**src/rtl/dmem_ctrl.sv**
```systemverilog
// dmem_ctrl: data-memory controller between a core load/store port and a
// single-cycle-latency RAM.
//
// Ports:
//   clk_i, rst_ni               clock, asynchronous active-low reset
//   req_i / gnt_o               core request / request accepted this cycle
//   addr_i, we_i, size_i        byte address, store flag, size (00 B, 01 H, 10 W)
//   sign_ext_i, wdata_i         load sign-extension, right-aligned store data
//   rvalid_o / rready_i         response valid / core accepts the response
//   rdata_o, err_o              aligned+extended load data, error flag
//   ram_en_o, ram_we_o          RAM enable / write enable
//   ram_addr_o, ram_be_o        RAM byte address / byte enables
//   ram_wdata_o, ram_rdata_i    RAM write data / read data (valid one cycle later)
module dmem_ctrl #(
    parameter int ADDR_WIDTH = 16,
    parameter int DATA_WIDTH = 32
) (
    input  logic                  clk_i,
    input  logic                  rst_ni,
    input  logic                  req_i,
    output logic                  gnt_o,
    input  logic [31:0]           addr_i,
    input  logic                  we_i,
    input  logic [1:0]            size_i,
    input  logic                  sign_ext_i,
    input  logic [DATA_WIDTH-1:0] wdata_i,
    output logic                  rvalid_o,
    input  logic                  rready_i,
    output logic [DATA_WIDTH-1:0] rdata_o,
    output logic                  err_o,
    output logic                  ram_en_o,
    output logic [ADDR_WIDTH-1:0] ram_addr_o,
    output logic                  ram_we_o,
    output logic [3:0]            ram_be_o,
    output logic [DATA_WIDTH-1:0] ram_wdata_o,
    input  logic [DATA_WIDTH-1:0] ram_rdata_i
);

    typedef enum logic [1:0] {IDLE, RESP, HOLD} state_t;

    // Address bits above the RAM range must be zero.
    localparam logic [31:0] HI_MASK = ~((32'd1 << ADDR_WIDTH) - 32'd1);

    state_t      state_q, state_d;
    logic        gnt;
    logic        req_err;
    logic [1:0]  off_q;
    logic [1:0]  size_q;
    logic        sext_q;
    logic        we_q;
    logic        err_q;
    logic [31:0] hold_data_q;
    logic        hold_err_q;
    logic [31:0] lane;
    logic [31:0] resp_data;

    always_comb begin
        req_err = 1'b0;
        unique case (size_i)
            2'b00:   req_err = 1'b0;
            2'b01:   req_err = addr_i[0];
            2'b10:   req_err = |addr_i[1:0];
            default: req_err = 1'b1;
        endcase
        if (|(addr_i & HI_MASK)) req_err = 1'b1;
    end

    always_comb begin
        gnt = 1'b0;
        unique case (state_q)
            IDLE:    gnt = req_i;
            RESP:    gnt = req_i & rready_i;
            default: gnt = 1'b0;
        endcase
    end

    // Reset is asynchronous, so outputs derived from inputs are gated too.
    assign gnt_o      = gnt & rst_ni;
    assign ram_en_o   = gnt_o & ~req_err;
    assign ram_we_o   = ram_en_o & we_i;
    assign ram_addr_o = addr_i[ADDR_WIDTH-1:0];

    always_comb begin
        ram_be_o    = 4'b1111;
        ram_wdata_o = wdata_i;
        unique case (size_i)
            2'b00: begin
                ram_be_o    = 4'b0001 << addr_i[1:0];
                ram_wdata_o = {4{wdata_i[7:0]}};
            end
            2'b01: begin
                ram_be_o    = 4'b0011 << addr_i[1:0];
                ram_wdata_o = {2{wdata_i[15:0]}};
            end
            default: begin
                ram_be_o    = 4'b1111;
                ram_wdata_o = wdata_i;
            end
        endcase
    end

    // Load formatting from the registered attributes of the granted access.
    always_comb begin
        lane      = ram_rdata_i >> {off_q, 3'b000};
        resp_data = ram_rdata_i;
        unique case (size_q)
            2'b00:   resp_data = sext_q ? {{24{lane[7]}}, lane[7:0]}
                                        : {24'h0, lane[7:0]};
            2'b01:   resp_data = sext_q ? {{16{lane[15]}}, lane[15:0]}
                                        : {16'h0, lane[15:0]};
            default: resp_data = ram_rdata_i;
        endcase
        if (we_q || err_q) resp_data = '0;
    end

    always_comb begin
        state_d  = state_q;
        rvalid_o = 1'b0;
        rdata_o  = '0;
        err_o    = 1'b0;
        unique case (state_q)
            IDLE: begin
                if (gnt) state_d = RESP;
            end
            RESP: begin
                rvalid_o = 1'b1;
                rdata_o  = resp_data;
                err_o    = err_q;
                if (rready_i) state_d = gnt ? RESP : IDLE;
                else          state_d = HOLD;
            end
            HOLD: begin
                rvalid_o = 1'b1;
                rdata_o  = hold_data_q;
                err_o    = hold_err_q;
                if (rready_i) state_d = IDLE;
            end
            default: state_d = IDLE;
        endcase
    end

    always_ff @(posedge clk_i or negedge rst_ni) begin
        if (!rst_ni) begin
            state_q     <= IDLE;
            off_q       <= '0;
            size_q      <= '0;
            sext_q      <= 1'b0;
            we_q        <= 1'b0;
            err_q       <= 1'b0;
            hold_data_q <= '0;
            hold_err_q  <= 1'b0;
        end else begin
            state_q <= state_d;
            if (gnt) begin
                off_q  <= addr_i[1:0];
                size_q <= size_i;
                sext_q <= sign_ext_i;
                we_q   <= we_i;
                err_q  <= req_err;
            end
            // RAM data is only valid during RESP; a stalled response is frozen here.
            if (state_q == RESP && !rready_i) begin
                hold_data_q <= resp_data;
                hold_err_q  <= err_q;
            end
        end
    end

endmodule

```
**config.mk**
```make
export PLATFORM = asap7
export DESIGN_NAME = dmem_ctrl
export DESIGN_NICKNAME = d
export VERILOG_FILES = /design/src/rtl/dmem_ctrl.sv
export SDC_FILE = /design/constraint.sdc
export NUM_CORES = 1
export LEC_CHECK = 0
export BUFFER_PORTS_ARGS = -buffer_cell BUFx2_ASAP7_75t_R
export CORE_MARGIN = 1.5
export CORE_UTILIZATION = 55
export CORNER = BC
export DETAILED_ROUTE_END_ITERATION = 8
export PLACE_DENSITY = 0.95
export SETUP_SLACK_MARGIN = 50.0
export SYNTH_ARGS = -nofsm -noshare
export SYNTH_HDL_FRONTEND = slang
export SYNTH_SLANG_ARGS = --single-unit
```
**constraint.sdc**
```tcl
# times in ps, capacitances in fF
create_clock -name clk_i -period 450 [get_ports clk_i]
set_input_delay 90 -clock clk_i [delete_from_list [all_inputs] [get_ports clk_i]]
set_output_delay 90 -clock clk_i [all_outputs]
set_load 5 [all_outputs]
```
# == Yosys cells after proc, flatten, opt, wreduce, memory -nomap -nowiden ==
# Cells that the tools add are included.
# totals
reg_bits,42
latch_bits,0
mem_bits_rw,0
mem_bits_ro,0
inputBits,104
mem_count,0
# classes
add_sub_neg,0
multipliers,0
div_mod_pow,0
n_lt_le_gt_ge,0
n_eq_ne,7
shifts,3
mux,17
bitwise,5
n_reduce_logical,10
# op_table
operator,n
one-hot mux 32 bit (2 select lines),3
2-to-1 mux 32 bit,3
>> shifter 32 x 5 -> 16 bit,1
OR reduction 16 bit,1
one-hot mux 4 bit (2 select lines),1
"== test 2 x 1 -> 1 bit, second input constant",3
zero test 2 bit,3
2-to-1 mux 2 bit,3
one-hot mux 2 bit (3 select lines),1
bitwise AND 1 bit,4
"== test 2 bit, second input constant",2
"inequality test 2 bit, second input constant",2
one-hot mux 1 bit (2 select lines),2
OR reduction 2 bit,2
"<< shifter 1 x 2 -> 4 bit, first input constant",1
"<< shifter 2 x 2 -> 4 bit, first input constant",1
2-to-1 mux 1 bit,3
one-hot mux 1 bit (3 select lines),1
AND reduction 2 bit,1
logical AND 1 bit,1
zero test 1 bit,1
logical OR 1 bit,1
inverter 1 bit,1

# == Logic depth before layout (Yosys ltp) ==
# depth
depth_word,6
depth_mapped,7
mapped_depth_nobuf,4

# == Worst setup path after synthesis ==
# OpenSTA, ideal clock, no wires.
# synth_timing
path_type,in2out
from,input addr_i[1]
to,output ram_we_o
arrival_ps,199.8
required_time_ps,360.0
path_slack_ps,160.2
stages,5
n_path_buf,1
cell_sequence,BUFx2 > OR3x1 > OAI21x1 > AND4x1 > AND3x1
# synth_between
elab_chain_len,6
# synth_lines
item,line,source
from (decl),22,"input logic [31:0] addr_i,"
OR reduction 2 bit,62,2'b10: req_err = |addr_i[1:0];
one-hot mux 1 bit (3 select lines),59,unique case (size_i)
2-to-1 mux 1 bit,65,if (|(addr_i & HI_MASK)) req_err = 1'b1;
inverter 1 bit,79,assign ram_en_o = gnt_o & ~req_err;
bitwise AND 1 bit,79,
bitwise AND 1 bit,80,assign ram_we_o = ram_en_o & we_i;
to (decl),33,"output logic ram_we_o,"
# No other way between the ends.

# == Worst setup path after layout ==
# layout_timing
from,register state_q[1]
to,output rdata_o[13]
# layout_between
elab_chain_len,2
# layout_lines
item,line,source
from (decl),44,"state_t state_q, state_d;"
from (signal assigned),153,state_q <= state_d;
== test 2 bit or == test 2 x 1 -> 1 bit (tied branches),121,unique case (state_q)
one-hot mux 32 bit (2 select lines) (*),121,
to (decl),29,"output logic [DATA_WIDTH-1:0] rdata_o,"
# Mark *: on every way between the ends. The rest lies on a longest branch, timed or not.

==> reports/qor.csv <==
stage;metric;value;unit
synthesis;Synth Register Bits;42;
grt;Overflow after GRT;0;
route;WL/cell;2.43;um
route;Routed WL;1.75;mm
synthesis;Synth top area share;26.0;%
timing;Setup TNS;0;ps
floorplan;Starting Density;56.6;%
power_and_ir_drop;Sequential Power Share;27.1;%
placed_design;Detail Placement HPWL;1.35;mm
cells_and_area;antenna fix cells;0;
cells_and_area;most frequent cells in the layout;BUFx2 (169), AO21x1 (72), AND2x2 (48), DFFASRHQNx1 (42), TIEHIx1 (42);
hold_path;Hold Path Class;flop to flop;
synthesis;register area share after synthesis;26.0;%
synthesis;synth top area cells;DFFASRHQNx1 (26%), AO21x1 (10%), AND2x2 (6.9%);
power_and_ir_drop;total power;0.525;mW
power_and_ir_drop;switching share of power;44.3;%
timing;Final Hold Fails;0;
placed_design;Placer Congestion;0.607;
cells_and_area;leading cell type in the layout, fill and taps excluded;BUFx2;
route;Routed Antenna Nets;0;
route;DRC;0;
clocking;root buffer cell;BUFx2;
grt;first-pass GRT wire length;2.67;mm
power_and_ir_drop;Comb pwr share;58.4;%
worst_setup_path;WP data required;360;ps
cells_and_area;Layout area overhead;19.1;%
route;routed via count;5596;
synthesis;Netlist cell types;35;
timing;final setup fails;0;
clocking;clk buf depth;2;
cells_and_area;share of post-route cells with drive strength above 1;50.5;%
floorplan;Die Wd;13.5;um
clocking;Num Clock Sinks;42;
power_and_ir_drop;power density over the cells;7200;nW/um2
power_and_ir_drop;clock share of power;14.5;%
synthesis;synthesized cell area;61.2;um2
route;post-DR vias/cell;7.77;
timing;worst-margin pin slew;141;ps
placed_design;placed insts;711;
clocking;htree depth;2;
status;status;finished clean;
synthesis;Synth Instances;491;
timing;Max Clock Skew;4.24;ps
power_and_ir_drop;Net Sw Power;0.233;mW
clocking;Post-CTS Setup Inserts;0;
floorplan;Vert. Die Dim;13.5;um
power_and_ir_drop;P_int;0.292;mW
timing;Final Max Slew Viols;0;
cells_and_area;fillers;550;
placed_design;post-place setup slack;109;ps
worst_setup_path;Worst EP arrival;303;ps
timing;Period minus WS final;393;ps
cells_and_area;nets;747;
clocking;worst-skew pair later-pin latency;41;ps
grt;vias in the first global route;5234;
placed_design;Port Buffers;164;
floorplan;Top Ports;193;
worst_setup_path;Worst Setup End Kind;output pin;
route;Detailed Routing Iterations Pass 1;4;
timing;post-route worst setup slack;57.2;ps
worst_setup_path;worst-path maximum fanout;23;
grt;GRT Total Usage;11.1;%
floorplan;die area;184;um2
timing;unrepaired setup endpoints after global routing;no;
worst_setup_path;CP Class;flop to output pin;
synthesis;Synth Warn #;1;
floorplan;Core Region;108;um2
worst_setup_path;worst reg2reg setup slack;172;ps
cells_and_area;non-filler cells in the finished layout;720;
synthesis;Syn Area/Cell;0.125;um2
job;Max-cap violations;0;
power_and_ir_drop;Lkg Pwr;38.2;nW
clocking;cells resized by post-CTS repair;0;
grt;largest net degree at the start of global routing;44;
worst_setup_path;Setup crit start kind;flop;
power_and_ir_drop;Worst VDD drop;0.00270;V
clocking;hold buffer count at cts;0;
timing;Slew HR;56.0;%
clocking;CTS tree;built;
clocking;Clock Pin Slew Worst Setup and Hold Paths;31;ps
floorplan;row count;38;
timing;Period Utilization, post-route;87.3;%
clocking;Inserted Clock Buffers;5;
timing;FMAX;2550;MHz
synthesis;dominant cell type by area after synthesis;DFFASRHQNx1;
route;DRT iter0 DRCs;224;
[through the flow]
| step | hold slack, ps | utilization, % | instance area, um2 |
|---|---|---|---|
| final | 40.5 | 67.5 | 72.9 |
| after global routing | 42.3 | 67.5 | 72.9 |
| after CTS | 40.8 | 67.4 | 72.8 |
| after detailed placement | 40.3 | 66.7 | 72.1 |
| after global placement | 40.3 | 66.7 | 72.1 |
| after floorplan | 39.1 | - | 63.0 |
[power by group through the flow]
stage,logic [mW],clock network [mW],registers (mW)
after floorplan,0.270,0,0.140
after global placement,0.295,0,0.145
after detailed placement,0.300,0,0.146
after CTS,0.301,0.0771,0.142
after global routing,0.316,0.0807,0.143
final,0.306,0.0761,0.142
[logic make-up after synthesis]
kind of cell	share of synthesized area (%)
buffers and inverters	12.5
and+or+nand+nor	16.2
DFF	26.0
other	0.0715
AOI/OAI and AO/OA	45.2
[critical path, stage by stage, from the launching register on]
cell         delay [ps]
DFFASRHQNx1          89
INVx1                73
AND2x2               37
AO32x1               25
AO31x2               16
BUFx2                19
[routing by layer]
layer  vias up  GRT usage [%]  routed length [um]
M4         126           6.58                 384
M2        2747           23.0                 481
M6           0         0.0680                   0
M1        2033              -                   -
M5           4           3.14                  98
M3         686           21.8                 786
M7           -              0                   0
[synthesized netlist by cell type]
master / n
AO211x2: 3
OA21x2: 24
DFFASRHQNx1: 42
BUFx6f: 9
AO221x1: 7
OR4x1: 4
AO21x2: 30
OR2x2: 1
OA211x2: 8
OR3x1: 1
OAI21x1: 2
NOR2x1: 4
INVx2: 1
BUFx2: 55
AND4x1: 4
NAND2x1: 19
INVx3: 2
INVx1: 41
AO221x2: 1
AO32x2: 1
AOI21x1: 2
AND2x4: 3
NOR2x2: 1
BUFx3: 4
NAND3x1: 1
AOI211x1: 7
OA31x2: 7
AND3x1: 21
AO21x1: 72
AO32x1: 34
TIEHIx1: 1
OAI22x1: 15
AND2x2: 48
NAND2x2: 1
AO31x2: 15
[layout make-up]
type | count | area, um2 | share of cell area [%]
inverter | 44 | 2.00 | 2.74
timing repair buffer | 171 | 12.6 | 17.2
clock inverter | 2 | 0.146 | 0.200
tie | 42 | 1.84 | 2.52
multi-input combinational | 337 | 37.7 | 51.7
clock buffer | 6 | 0.539 | 0.740
tap | 76 | 2.22 | 3.04
sequential | 42 | 15.9 | 21.8
[worst paths after layout]
path / from / end / cells after the start
hold reg to reg: hold_data_q[1]$_DFFE_PN0P_ / hold_data_q[1]$_DFFE_PN0P_ / 1
hold / removal: hold_data_q[1]$_DFFE_PN0P_ / hold_data_q[1]$_DFFE_PN0P_ / 1
min in group asynchronous: rst_ni / we_q$_DFFE_PN0P_ / 2
setup reg to reg: state_q[0]$_DFFE_PN0P_ / hold_data_q[11]$_DFFE_PN0P_ / 5
setup / recovery: state_q[1]$_DFFE_PN0P_ / rdata_o[13] / 5
max in group asynchronous: rst_ni / hold_data_q[7]$_DFFE_PN0P_ / 2
[sequential cells by signal (all words and copies together) (netlist names)]
register,cells
size_q,2
hold_data_q,32
sext_q,1
state_q,2
we_q,1
err_q,1
off_q,2
hold_err_q,1
Note: power is estimated with default switching activity, not from simulation.
